===== config.mk =====
export PLATFORM = asap7
export DESIGN_NAME = vector_packer
export DESIGN_NICKNAME = d
export VERILOG_FILES = /design/src/rtl/npu_pkg.sv /design/src/rtl/vector_packer.sv
export SDC_FILE = /design/constraint.sdc
export NUM_CORES = 1
export LEC_CHECK = 0
export BUFFER_PORTS_ARGS = -buffer_cell BUFx4_ASAP7_75t_R
export CORE_UTILIZATION = 53
export CORNER = BC
export DETAILED_ROUTE_END_ITERATION = 8
export PLACE_DENSITY = 0.81
export SYNTH_ARGS = -nofsm -noshare
export SYNTH_HDL_FRONTEND = slang
export SYNTH_SLANG_ARGS = --single-unit

===== constraint.sdc =====
# times in ps, capacitances in fF
create_clock -name clk -period 270 [get_ports clk]
set_clock_uncertainty 20 [all_clocks]
set_input_delay 27 -clock clk [delete_from_list [all_inputs] [get_ports clk]]
set_output_delay 27 -clock clk [all_outputs]
set_load 3 [all_outputs]

===== src/rtl/npu_pkg.sv =====
//==============================================================================
// Module   : npu_pkg
// Purpose  : Types and default sizes shared by the NPU operand path
//            (vector packer and the pre-activation datapath).
// Contents : NPU_N, NPU_DATA_WIDTH, NPU_CNT_WIDTH default sizes
//            packer_state_t  packer FSM state encoding (FILL, FULL)
//            slot_t          element slot index at the default vector size
//            elem_t          signed element type at the default data width
// Revision : 1.0  initial release
//==============================================================================
`default_nettype none

package npu_pkg;

    localparam int NPU_N          = 4;
    localparam int NPU_DATA_WIDTH = 8;
    localparam int NPU_CNT_WIDTH  = $clog2(NPU_N);

    typedef enum logic {
        FILL = 1'b0,
        FULL = 1'b1
    } packer_state_t;

    typedef logic [NPU_CNT_WIDTH-1:0]         slot_t;
    typedef logic signed [NPU_DATA_WIDTH-1:0] elem_t;

endpackage

`default_nettype wire


===== src/rtl/vector_packer.sv =====
//==============================================================================
// Module   : vector_packer
// Purpose  : Gathers a serial stream of x/w element pairs (one pair per beat)
//            plus a bias into one registered packed vector for the
//            pre-activation datapath. Slot i sits at [i*DATA_WIDTH +: DATA_WIDTH].
// Ports    : clk        clock, rising edge
//            rst        asynchronous reset, active-high
//            in_valid   element beat valid
//            in_ready   packer can take a beat (FILL state, not in reset)
//            in_x/in_w  element pair for the current slot
//            in_b       bias, sampled on the slot-0 beat only
//            in_last    early end of vector (VECTOR_PACKER_TLAST_EN only)
//            out_valid  packed vector held and valid
//            out_ready  downstream accepts the held vector
//            out_x/out_w/out_b  registered packed vectors and bias
// Config   : VECTOR_PACKER_TLAST_EN - adds in_last for short vectors
// Revision : 1.0  initial release
//==============================================================================
`default_nettype none

module vector_packer
    import npu_pkg::*;
#(
    parameter int N          = NPU_N,
    parameter int DATA_WIDTH = NPU_DATA_WIDTH
) (
    input  logic                    clk,
    input  logic                    rst,
    input  logic                    in_valid,
    output logic                    in_ready,
    input  logic [DATA_WIDTH-1:0]   in_x,
    input  logic [DATA_WIDTH-1:0]   in_w,
    input  logic [DATA_WIDTH-1:0]   in_b,
`ifdef VECTOR_PACKER_TLAST_EN
    input  logic                    in_last,
`endif
    output logic                    out_valid,
    input  logic                    out_ready,
    output logic [N*DATA_WIDTH-1:0] out_x,
    output logic [N*DATA_WIDTH-1:0] out_w,
    output logic [DATA_WIDTH-1:0]   out_b
);

    localparam int                   CNT_WIDTH = $clog2(N);
    localparam logic [CNT_WIDTH-1:0] SLOT_MAX  = CNT_WIDTH'(N - 1);

    packer_state_t           r_state;
    packer_state_t           w_state_next;
    logic [CNT_WIDTH-1:0]    r_slot;
    logic [N*DATA_WIDTH-1:0] r_x;
    logic [N*DATA_WIDTH-1:0] r_w;
    logic [DATA_WIDTH-1:0]   r_b;
    logic                    w_beat;
    logic                    w_vec_end;

    // in_ready is gated by rst so no beat is offered while reset is held.
    assign in_ready  = ~rst & (r_state == FILL);
    assign out_valid = (r_state == FULL);
    assign w_beat    = in_valid & in_ready;

`ifdef VECTOR_PACKER_TLAST_EN
    assign w_vec_end = (r_slot == SLOT_MAX) | in_last;
`else
    assign w_vec_end = (r_slot == SLOT_MAX);
`endif

    //--------------------------------------------------------------------------
    // State register
    //--------------------------------------------------------------------------
    always_ff @(posedge clk or posedge rst) begin
        if (rst) begin
            r_state <= FILL;
        end else begin
            r_state <= w_state_next;
        end
    end

    //--------------------------------------------------------------------------
    // Next-state logic. Leaving FULL takes one cycle, so the first beat of
    // the next vector is accepted no earlier than the cycle after handshake.
    //--------------------------------------------------------------------------
    always_comb begin
        w_state_next = r_state;
        case (r_state)
            FILL: begin
                if (w_beat && w_vec_end) begin
                    w_state_next = FULL;
                end
            end
            FULL: begin
                if (out_ready) begin
                    w_state_next = FILL;
                end
            end
            default: w_state_next = FILL;
        endcase
    end

    //--------------------------------------------------------------------------
    // Slot counter and packed vector registers. The slot-0 beat clears every
    // other slot so a short (in_last) vector or a vector following a reset
    // never carries stale elements from an earlier vector.
    //--------------------------------------------------------------------------
    always_ff @(posedge clk or posedge rst) begin
        if (rst) begin
            r_slot <= '0;
            r_x    <= '0;
            r_w    <= '0;
            r_b    <= '0;
        end else if (w_beat) begin
            r_slot <= w_vec_end ? '0 : r_slot + 1'b1;
            if (r_slot == '0) begin
                r_b <= in_b;
            end
            for (int i = 0; i < N; i++) begin
                if (r_slot == CNT_WIDTH'(i)) begin
                    r_x[i*DATA_WIDTH +: DATA_WIDTH] <= in_x;
                    r_w[i*DATA_WIDTH +: DATA_WIDTH] <= in_w;
                end else if (r_slot == '0) begin
                    r_x[i*DATA_WIDTH +: DATA_WIDTH] <= '0;
                    r_w[i*DATA_WIDTH +: DATA_WIDTH] <= '0;
                end
            end
        end
    end

    assign out_x = r_x;
    assign out_w = r_w;
    assign out_b = r_b;

endmodule

`default_nettype wire


# After elaboration in Yosys (flattened, before gate mapping)
# Cells that the tools add are included.
[op_classes]
reduce_logical = 9
n_mux = 11
n_div = 0
bitwise = 4
mul = 0
n_lt_le_gt_ge = 0
n_shift = 0
eq_ne = 3
addsub = 1
[ops]
columns = ["operator", "count"]
rows = [
  ["8-bit two-way mux", 7],
  ["2-bit AND reduction", 4],
  ["2-bit nonzero test", 3],
  ["2-bit equality test, second input constant", 2],
  ["2-bit by 1-bit adder with 2-bit output, second input constant", 1],
  ["1-bit bitwise AND", 2],
  ["2-bit by 1-bit equality test with 1-bit output, second input constant", 1],
  ["2-bit logical NOT", 1],
  ["1-bit two-way mux", 2],
  ["2-bit two-way mux", 1],
  ["1-bit inverter", 2],
  ["1-bit case mux with 2 select lines", 1],
  ["1-bit logical AND", 1],
]
[totals]
reg_bits = 75
memories = 0
output_inout_bits = 74
mem_bits_rw = 0
in_bits = 28
latchBits = 0
mem_bits_ro = 0
elab_cells = 39

# Longest topological paths before layout
# Gate-level depths: netlist (run 1).
[depth]
ltp_word = 6
depth_mapped = 6
depth_no_buf = 4

# Least setup slack after synthesis (run 1)
# OpenSTA, ideal clock, no wires.
[synth_timing]
kind = "input port to flip-flop"
startpoint = "input port rst"
endpoint = "register r_slot[1]"
setup_ps = 14.7
required_time_ps = 235.3
slack_ps = 45.6
cell_stages = 5
path_buffers = 1
t_arrival_ps = 189.7
path_cell_list = "INVx3 > AND3x1 > AND2x2 > BUFx3 > XNOR2x2"
[synth_between]
elab_chain_cells = 3
[synth_lines]
columns = ["element", "line_no", "rtl"]
rows = [
  ["start: declaration", "vector_packer.sv:28", "input logic rst,"],
  ["1-bit inverter", "vector_packer.sv:57", "assign in_ready = ~rst & (r_state == FILL);"],
  ["1-bit bitwise AND", "vector_packer.sv:57", ""],
  ["1-bit bitwise AND", "vector_packer.sv:59", "assign w_beat = in_valid & in_ready;"],
  ["end signal: assignment", "vector_packer.sv:111", "r_slot <= w_vec_end ? '0 : r_slot + 1'b1;"],
  ["end: declaration", "vector_packer.sv:49", "logic [CNT_WIDTH-1:0] r_slot;"],
]
# No other way between the ends.
# A chain may end at the register's enable or synchronous reset.

# Worst setup path in the final report (run 1)
[layout_timing]
startpoint = "register r_slot[0]"
endpoint = "register r_x[3] (netlist: out_x[3])"
[layout_between]
elab_chain_cells = 2
[layout_lines]
columns = ["element", "line_no", "rtl"]
rows = [
  ["2-bit logical NOT", "vector_packer.sv:116, vector_packer.sv:119", ""],
  ["2-bit AND reduction (no line)", "n/a", ""],
  ["end signal: indexed assignment", "vector_packer.sv:117", "r_x[i*DATA_WIDTH +: DATA_WIDTH] <= in_x;"],
  ["end: declaration", "vector_packer.sv:50", "logic [N*DATA_WIDTH-1:0] r_x;"],
]
# No other way between the ends.

==> results by group, run 1 <==
Die
  – FP Rows: 34
  – IO Pins: 102
  – Initial cell density of the core: 0.5494
  – Core Footprint: 86.26 um2
  – Die span in x: 11.46 um
  – Die area: 131.2 um2
  – Die height: 11.46 um

Logic synthesis
  – Yosys cell types: 22
  – Synth top cells by count: DFFASRHQNx1, INVx1, AND3x1, AO21x1, NAND2x1
  – Seq/Total Area, Yosys: 0.6000
  – Syn Inst Count: 311
  – Top-count cell post-synth: DFFASRHQNx1
  – Mapped Avg Cell Area: 0.1524 um2
  – Ys flop type: DFFASRHQNx1
  – #FFs+latches synth: 75
  – Post-synth top area cell: DFFASRHQNx1
  – Share of the synthesized area in the top cell type: 0.6000
  – Asr flop ratio synth: 1.000
  – Ys Warns: 1
  – Synth area leaders: DFFASRHQNx1, INVx1, AND3x1
  – Synthesized cell area: 47.39 um2

Drt
  – Wire per inst: 1.834 um
  – Via-to-Cell Ratio: 6.278
  – Via count: 3936
  – DRC viols: 0
  – Initial DRC count: 126
  – Routed WL: 1.150 mm
  – Routed Antenna Nets: 0
  – Pre-antenna DRT Iters: 4

Place
  – Port buffer count: 101
  – Placement Setup Slack: 34.33 ps
  – Placed Cells: 542
  – Routability cong.: 0.5345
  – Detailed Place HPWL: 738.7 um
  – Dpl cell area: 61.41 um2

CTS
  – CTS tree: done
  – CTS Root Cell: BUFx2
  – # resized after CTS: 0
  – H-tree depth: 3
  – Maximum clock path buffer count: 2
  – Worst skew pair latency: 45 ps
  – Worst-path clk slew: 27 ps
  – CTS buffer count: 9
  – Clk sink count: 75

Finish
  – Fin nets: 582
  – Filler Cell Count: 406
  – Non-Filler Instances: 627
  – Antenna Cells: 0
  – Layout Area Growth over Synthesis: 42.98%
  – Design Area, Final: 67.75 um2
  – Fraction of layout cells with a size suffix above 1: 0.3989

Worst setup path
  – CP Launch Type: register
  – Setup Crit Path Kind: reg2reg
  – Data required, critical path: 284 ps
  – Crit-path max cell delay: 61 ps
  – Crit path max-delay cell type: DFFASRHQNx1
  – CP max FO: 22
  – Worst path bufs/invs: 2
  – Worst EP arrival: 257 ps
  – Crit-path leading delay family: simple AND/OR/NAND/NOR gates
  – Critical path, cell by cell: INVx4 > OR5x2 > BUFx6f > NAND2x1 > OA21x2
  – Worst setup EP type: register

Power
  – Pwr Density: 30500 mW/mm2
  – VDD IR max: 0.008923 V
  – Static Leak: 32.33 nW

GRT
  – First-pass GRT wire length: 1.791 mm
  – Vias in the first global route: 3562
  – Remaining Overflow, GRT: 0
  – Tot GR Track Use: 0.1058
  – Largest net degree at the start of global routing: 55

STA
  – Worst-Margin Slew: 135.9 ps
  – Slew Viols, Final: 0
  – Tmin final: 242.7 ps
  – Fmax: 4.120 GHz
  – Slew Limit Headroom: 0.5752
  – RSZ-0062 raised after global routing: false
  – Final Hold Vio Count: 0
  – Total Neg Setup Slack: 0 ps
  – Fin crit share: 0.8989
  – Final setup fails: 0
  – Setup WS post-layout: 27.30 ps

Outcome
  – Status: finished, final reports clean

Run
  – Maximum Capacitance Violations: 0

Hold path
  – Hold Path Class: in2reg
## stage by stage
stage | util | hold slack, ps | total power, mW
2_1_floorplan | - | 11.54 | 1.434
3_3_place_gp | 0.7120 | 23.63 | 1.808
3_5_place_dp | 0.7120 | 23.61 | 1.819
4_1_cts | 0.7787 | 0.1299 | 2.060
5_1_grt | 0.7855 | 0.2896 | 2.129
6_report | 0.7855 | 1.903 | 2.066
## flip-flops by register name, summed over array words and instances (netlist names)
register,count
out_w,32
out_x,32
out_b,8
r_slot,2
out_valid,1
## path summary, 6_finish.rpt
check | slack, ps | from | cells after the start | endpoint
max in group asynchronous | 165 | rst | 5 | out_w[0]
setup reg to reg | 27 | r_slot[0] | 5 | out_x[3]
min in group asynchronous | 18 | rst | 5 | out_w[18]
setup / recovery | 27 | r_slot[0] | 5 | out_x[3]
hold reg to reg | 27 | out_w[24] | 2 | out_w[24]
hold / removal | 2 | in_valid | 3 | r_slot[0]
## repair_timing
action,4_1_cts,5_1_grt
setup buffers,0,0
hold endpoints to repair,94,8
hold buffers,61,8
## area by class of cell
| cell class | instances | area [um2] | area share |
|---|---|---|---|
| tie | 75 | 3.281 | 0.04842 |
| timing repair buffer | 174 | 15.80 | 0.2333 |
| sequential | 75 | 28.43 | 0.4196 |
| inverter | 78 | 3.514 | 0.05186 |
| clock buffer | 10 | 0.8311 | 0.01227 |
| tap | 68 | 1.983 | 0.02927 |
| clock inverter | 6 | 0.4811 | 0.007101 |
| multi-input combinational | 141 | 13.43 | 0.1982 |
## worst register-to-register path, delay by kind of cell, from the launching register on
family	cells	stage delay, ps
AO/OA/AOI/OAI	1	17
buffers and inverters	2	52
flip-flops	1	61
AND/OR/NAND/NOR	2	82
## logic make-up (layout without fill, tap and decap cells)
| logic type | count (synthesis) | in the layout | share of synthesized area |
|---|---|---|---|
| flops | 75 | 75 | 0.6000 |
| simple gates | 65 | 65 | 0.1222 |
| buf+inv | 94 | 268 | 0.1157 |
| other cells | 1 | 75 | 0.0009231 |
| xor+xnor | 2 | 2 | 0.006769 |
| compound gates | 74 | 74 | 0.1545 |
## placed cells by master, fill, tap and decap left out, types with 5 or more instances in the layout
| master | netlist | routed |
|---|---|---|
| AND3x1 | 33 | 33 |
| AO32x1 | 16 | 16 |
| DFFASRHQNx1 | 75 | 75 |
| AO21x1 | 33 | 33 |
| BUFx4 | 0 | 101 |
| INVx1 | 74 | 74 |
| NAND2x1 | 26 | 26 |
| TIEHIx1 | 1 | 75 |
| OA21x2 | 24 | 24 |
| BUFx2 | 7 | 78 |
| INVx3 | 1 | 5 |
## report_power, final
group	total [mW]	leakage (nW)	internal [mW]	switching, mW
clock network	0.230	0.886	0.0752	0.154
logic	1.07	22.9	0.545	0.520
registers	0.772	8.54	0.672	0.0991
total	2.07	32.3	1.29	0.774
## layer usage
metal  GRT usage  vias to the layer above  wire, um
M7             0                        -         0
M6             0                        0         0
M5       0.03980                        0        57
M4       0.02224                       72       157
M3        0.2119                      367       575
M2        0.2467                     2096       359
M1             -                     1401         -
Note: power is estimated with default switching activity, not from simulation.
==> inputs of run 2 (changes only) <==
--- a/config.mk
+++ b/config.mk
@@ -5,11 +5,13 @@
 export SDC_FILE = /design/constraint.sdc
 export NUM_CORES = 1
 export LEC_CHECK = 0
+export ABC_AREA = 1
 export BUFFER_PORTS_ARGS = -buffer_cell BUFx4_ASAP7_75t_R
-export CORE_UTILIZATION = 53
+export CORE_UTILIZATION = 55
 export CORNER = BC
+export CTS_BUF_LIST = BUFx8_ASAP7_75t_R BUFx16f_ASAP7_75t_R
 export DETAILED_ROUTE_END_ITERATION = 8
-export PLACE_DENSITY = 0.81
+export PLACE_DENSITY_LB_ADDON = 0.12
 export SYNTH_ARGS = -nofsm -noshare
 export SYNTH_HDL_FRONTEND = slang
 export SYNTH_SLANG_ARGS = --single-unit
==> results by group, run 2 <==
Finish
  – Fraction of layout cells with a size suffix above 1: 0.3090 (-0.08996)
  – Filler Cell Count: 501 (+23%)
  – Antenna Cells: 0 (unchanged)
  – Fin nets: 625 (+7.4%)
  – Layout Area Growth over Synthesis: 34.71%
  – Commonest cells after routing, fill and taps aside: BUFx4, OAI21x1, INVx1
  – Most common cell after layout, fill and taps aside: BUFx4
  – Non-Filler Instances: 676 (+7.8%)

Die
  – Die area: 149.2 um2 (+14%)
  – IO Pins: 102 (unchanged)
  – Initial cell density of the core: 0.5657 (+0.01634)
  – Die span in x: 12.21 um (+6.6%)
  – Core Footprint: 101.4 um2 (+18%)
  – Die height: 12.21 um (+6.6%)
  – FP Rows: 37 (+8.8%)

CTS
  – CTS tree: done
  – Maximum clock path buffer count: 2 (unchanged)
  – Setup bufs post-CTS: 0 (unchanged)
  – Clk sink count: 75 (unchanged)
  – CTS buffer count: 9 (unchanged)
  – H-tree depth: 3 (unchanged)
  – CTS Root Cell: BUFx8
  – Worst-path clk slew: 12 ps (-15 ps)
  – Worst skew pair latency: 40 ps (-6 ps)
  – # resized after CTS: 0 (unchanged)

Drt
  – Initial DRC count: 77 (-39%)
  – M2 WL: 387 um (+7.8%)
  – Wire per inst: 1.695 um (-7.6%)
  – WL M3: 588 um (+2.3%)
  – M4 wire len: 109 um (-31%)
  – Via count: 4095 (+4.0%)
  – Via-to-Cell Ratio: 6.058 (-3.5%)
  – Pre-antenna DRT Iters: 3 (-1)
  – DRC viols: 0 (unchanged)
  – Routed WL: 1.146 mm (-0.35%)
  – Routed Antenna Nets: 0 (unchanged)

Worst setup path
  – R2r startpoint: out_valid
  – CP endpoint: out_w[5]
  – Worst EP arrival: 215 ps (-42 ps)
  – Crit Reg-Reg Endpoint: out_w[5]
  – Reg2Reg Setup Slack: 61 ps (+34 ps)
  – CP max FO: 17 (-23%)
  – Setup crit start: out_valid
  – R2r worst-path depth: 4 (-1)
  – Worst setup EP type: register
  – CP Launch Type: register
  – Setup Crit Path Kind: reg2reg
  – Data required, critical path: 276 ps (-9 ps)

Logic synthesis
  – Ys Warns: 1 (unchanged)
  – Synthesized cell area: 57.37 um2 (+21%)
  – Post-synth top area cell: DFFASRHQNx1
  – Ys flop type: DFFASRHQNx1
  – #FFs+latches synth: 75 (unchanged)
  – Syn Inst Count: 376 (+21%)
  – Top-count cell post-synth: OAI21x1
  – Asr flop ratio synth: 1.000 (unchanged)
  – Synth area leaders: DFFASRHQNx1, OAI21x1, INVx1
  – Mapped Avg Cell Area: 0.1526 um2 (+0.15%)
  – Share of the synthesized area in the top cell type: 0.4956 (-0.1044)
  – Yosys cell types: 21 (-4.5%)
  – Synth top cells by count: OAI21x1, INVx1, DFFASRHQNx1
  – Seq/Total Area, Yosys: 0.4956 (-0.1044)

STA
  – Fmax: 4.786 GHz (+16%)
  – Worst hold margin: 0.4087 ps (-1.495 ps)
  – Final setup fails: 0 (unchanged)
  – Slew Viols, Final: 0 (unchanged)
  – Fin crit share: 0.7739 (-0.1250)
  – Total Neg Setup Slack: 0 ps (unchanged)
  – Worst-Margin Slew: 111.2 ps (-24.73 ps)
  – RSZ-0062 raised after global routing: false
  – Slew Limit Headroom: 0.6525 (+0.07727)
  – Setup WS post-layout: 61.05 ps (+33.76 ps)
  – Tmin final: 208.9 ps (-33.76 ps)
  – Final Hold Vio Count: 0 (unchanged)

Place
  – Routability cong.: 0.5198 (-2.8%)
  – Port buffer count: 101 (unchanged)
  – Placed Cells: 611 (+13%)
  – Detailed Place HPWL: 816.6 um (+11%)
  – Placement Setup Slack: 68.40 ps (+34.07 ps)

Hold path
  – Hold Path Class: in2reg

Run
  – Maximum Capacitance Violations: 0 (unchanged)

Power
  – VDD IR max: 0.01099 V (+23%)
  – Static Leak: 33.15 nW (+2.5%)
  – Pwr Density: 31210 mW/mm2 (+2.3%)

GRT
  – Remaining Overflow, GRT: 0 (unchanged)
  – Tot GR Track Use: 0.09915 (-0.006629)
  – Largest net degree at the start of global routing: 76 (+38%)
  – First-pass GRT wire length: 1.908 mm (+6.5%)
  – Vias in the first global route: 3980 (+12%)

Outcome
  – Status: finished, final reports clean
## run 2: worst max-delay path: stages, from the launching register on
cell	delay [ps]
DFFASRHQNx1	61
NAND3x2	50
BUFx6f	30
NOR3x1	14
NOR2x1	10
## run 2: timing repair
action	in CTS	in global routing
endpoints found under the setup margin	0	0
endpoints found under the hold margin	73	2
hold buffers	47	2
## run 2: power breakdown
part / internal, mW / switching, mW / total (mW) / leakage (nW)
registers: 0.676 / 0.0710 / 0.747 / 8.52
clock network: 0.176 / 0.153 / 0.329 / 1.77
logic: 0.530 / 0.806 / 1.34 / 22.9
total: 1.38 / 1.03 / 2.41 / 33.2
## run 2: cell families after synthesis
| kind of cell | Yosys count | share of synthesized area |
|---|---|---|
| AOI/OAI and AO/OA | 122 | 0.2480 |
| xor gates and xnor gates | 2 | 0.005591 |
| buffers and inverters | 117 | 0.1194 |
| DFF | 75 | 0.4956 |
| other | 1 | 0.0007624 |
| and+or+nand+nor | 59 | 0.1306 |
## run 2: cell type report
| cell class | count | area (um2) | area share |
|---|---|---|---|
| Clock buffer | 10 | 1.750 | 0.02264 |
| Clock inverter | 6 | 0.3937 | 0.005093 |
| Tap cell | 74 | 2.158 | 0.02792 |
| Sequential cell | 75 | 28.43 | 0.3679 |
| Tie cell | 75 | 3.281 | 0.04244 |
| Multi-Input combinational cell | 183 | 22.05 | 0.2852 |
| Timing Repair Buffer | 159 | 14.96 | 0.1935 |
| Inverter | 94 | 4.272 | 0.05527 |
## run 2: per-layer routing
metal,track usage,share of wire
M7,0,0
M6,0,0
M5,0.04035,0.053
M4,0.02646,0.095
M3,0.2087,0.51
M2,0.2107,0.34
## run 2: worst min path at each step
stage	start	end	slack, ps	cells after the start
after floorplan	out_ready	out_valid	3	1
after global placement	out_ready	out_valid	20	2
after detailed placement	out_ready	out_valid	20	2
after CTS	in_w[7]	out_w[7]	0.02	4
after global routing	in_w[0]	out_w[0]	0.6	4
final	in_w[2]	out_w[2]	0.4	4
## run 2: per-stage QoR
step / area (um2) / power [mW] / utilization
2_1_floorplan: 60.61 / 1.709 / -
3_3_place_gp: 71.57 / 2.071 / 0.7057
3_5_place_dp: 71.57 / 2.084 / 0.7057
4_1_cts: 77.14 / 2.425 / 0.7606
5_1_grt: 77.29 / 2.499 / 0.7621
6_report: 77.29 / 2.412 / 0.7621
==> inputs of run 3 (changes only) <==
--- a/config.mk
+++ b/config.mk
@@ -7,7 +7,7 @@
 export LEC_CHECK = 0
 export ABC_AREA = 1
 export BUFFER_PORTS_ARGS = -buffer_cell BUFx4_ASAP7_75t_R
-export CORE_UTILIZATION = 55
+export CORE_UTILIZATION = 50
 export CORNER = BC
 export CTS_BUF_LIST = BUFx8_ASAP7_75t_R BUFx16f_ASAP7_75t_R
 export DETAILED_ROUTE_END_ITERATION = 8
==> constraint.sdc (replaced) <==
# times in ps, capacitances in fF
create_clock -name clk -period 190 [get_ports clk]
set_clock_uncertainty 20 [all_clocks]
set_input_delay 19 -clock clk [delete_from_list [all_inputs] [get_ports clk]]
set_output_delay 19 -clock clk [all_outputs]
set_load 3 [all_outputs]
==> results by group, run 3 (synthesis results as in run 2) <==
GRT
  – M4 GRT Util: 0.02393 (-0.002538)
  – GRT M2 Usage: 0.2063 (-0.004409)
  – Tot GR Track Use: 0.09291 (-0.006244)
  – Most Crowded Layer GR: M2
  – First-pass GRT wire length: 1.943 mm (+1.8%)
  – GR M3 Demand/Resource: 0.1926 (-0.01605)
  – Largest net degree at the start of global routing: 76 (unchanged)
  – Vias in the first global route: 3993 (+0.33%)
  – Remaining Overflow, GRT: 0 (unchanged)

Worst setup path
  – Data required, critical path: 196 ps (-80 ps)
  – Critical path, cell by cell: AND2x2 > INVx5 > NOR3x1 > NOR2x1
  – Crit path max-delay cell type: DFFASRHQNx1
  – Worst EP arrival: 186 ps (-28 ps)
  – CP Launch Type: register
  – Setup Crit Path Kind: reg2reg
  – CP max FO: 24 (+7)
  – Crit-path leading delay family: simple AND/OR/NAND/NOR gates
  – Crit-path max cell delay: 56 ps (-5 ps)
  – Worst setup EP type: register
  – Worst path bufs/invs: 1 (unchanged)

Drt
  – Wire per inst: 1.727 um (+1.9%)
  – Routed Antenna Nets: 0 (unchanged)
  – Via-to-Cell Ratio: 6.051 (-0.11%)
  – Pre-antenna DRT Iters: 2 (-1)
  – Routed WL: 1.185 mm (+3.4%)
  – Via count: 4151 (+1.4%)
  – Initial DRC count: 85 (+10%)
  – DRC viols: 0 (unchanged)

Power
  – Power, Total: 3.475 mW (+44%)
  – VDD IR max: 0.02005 V (+82%)
  – Pwr Density: 44580 mW/mm2 (+43%)
  – Static Leak: 33.61 nW (+1.4%)

CTS
  – Worst skew pair latency: 40 ps (about the same)
  – Maximum clock path buffer count: 2 (unchanged)
  – H-tree depth: 3 (unchanged)
  – CTS Root Cell: BUFx8
  – CTS tree: done
  – CTS buffer count: 9 (unchanged)
  – Clk sink count: 75 (unchanged)
  – Worst-path clk slew: 13 ps (about the same)

STA
  – Worst-Margin Slew: 167.9 ps (+56.66 ps)
  – Slew Limit Headroom: 0.4754 (-0.1771)
  – Final Hold Vio Count: 0 (unchanged)
  – Slew Viols, Final: 0 (unchanged)
  – Total Neg Setup Slack: 0 ps (unchanged)
  – Tmin final: 180.5 ps (-28.46 ps)
  – Final setup fails: 0 (unchanged)
  – Setup WS post-layout: 9.515 ps (-51.54 ps)
  – Fin crit share: 0.9499 (+0.1760)
  – Fmax: 5.541 GHz (+16%)
  – RSZ-0062 raised after global routing: false

Finish
  – Fin nets: 632 (+1.1%)
  – Commonest cells after routing, fill and taps aside: BUFx4, OAI21x1, INVx1
  – Fraction of layout cells with a size suffix above 1: 0.3191 (+0.01011)
  – Antenna Cells: 0 (unchanged)
  – Final core occ: 0.6960 (-0.06612)
  – Layout Area Growth over Synthesis: 35.88%
  – Most common cell after layout, fill and taps aside: BUFx4
  – Non-Filler Instances: 686 (+1.5%)

Place
  – Placement Setup Slack: 8.795 ps (-59.60 ps)
  – Routability cong.: 0.5440 (+4.7%)
  – Placed Cells: 619 (+1.3%)
  – Detailed Place HPWL: 842.8 um (+3.2%)
  – Port buffer count: 101 (unchanged)

Outcome
  – Status: finished, final reports clean

Die
  – Die span in x: 12.71 um (+4.1%)
  – Core Footprint: 112.0 um2 (+10%)
  – IO Pins: 102 (unchanged)
  – Initial cell density of the core: 0.5122 (-0.05353)
  – Die height: 12.71 um (+4.1%)
  – FP Rows: 39 (+5.4%)
  – Die area: 161.6 um2 (+8.3%)

Run
  – Maximum Capacitance Violations: 0 (unchanged)

Hold path
  – Hold Path Class: in2reg
[run 3: timing repair]
action	4_1_cts	5_1_grt
setup endpoints to repair	0	12
endpoints found under the hold margin	73	0
setup buffers	0	1
hold buffers	51	0
resized for setup	0	0
[run 3: cell type report]
cell class	instances	area, um2
clock inverter	5	0.3499
tap	78	2.274
inverter	94	4.287
multi-input combinational	183	22.05
fill	606	34.06
clock buffer	10	1.750
sequential	75	28.43
timing repair buffer	166	15.54
tie	75	3.281
[run 3: worst min-delay path: cells and delay by family]
family | cells | cell delay [ps]
buffers and inverters | 3 | 41
AND/OR/NAND/NOR | 2 | 15
[run 3: stage by stage]
step / hold slack (ps) / instance area (um2)
after floorplan: -5.337 / 60.62
after detailed placement: 11.94 / 72.00
after global placement: 11.69 / 72.00
after global routing: 1.685 / 77.96
final: 2.647 / 77.96
after CTS: 1.460 / 77.81
[run 3: metal layers]
| metal | vias up | wire (um) |
|---|---|---|
| M1 | 1540 | - |
| M2 | 2259 | 421 |
| M3 | 287 | 609 |
| M4 | 65 | 105 |
| M5 | 0 | 48 |
| M6 | 0 | 0 |
| M7 | - | 0 |
[run 3: final timing paths]
kind	start	endpoint	slack [ps]	cells past startpoint
min in group asynchronous	rst	out_x[27]	19	3
hold / removal	in_b[7]	out_b[7]	3	5
hold reg to reg	out_w[16]	out_w[16]	25	3
max in group asynchronous	rst	r_slot[1]	94	3
setup reg to reg	r_slot[1]	out_x[7]	10	4
setup / recovery	r_slot[1]	out_x[7]	10	4
[run 3: where the power goes]
part / switching [mW] / leakage [nW] / internal, mW
clock: 0.220 / 1.75 / 0.249
sequential: 0.0890 / 8.52 / 0.961
combinational: 1.17 / 23.3 / 0.789
total: 1.48 / 33.6 / 2.00
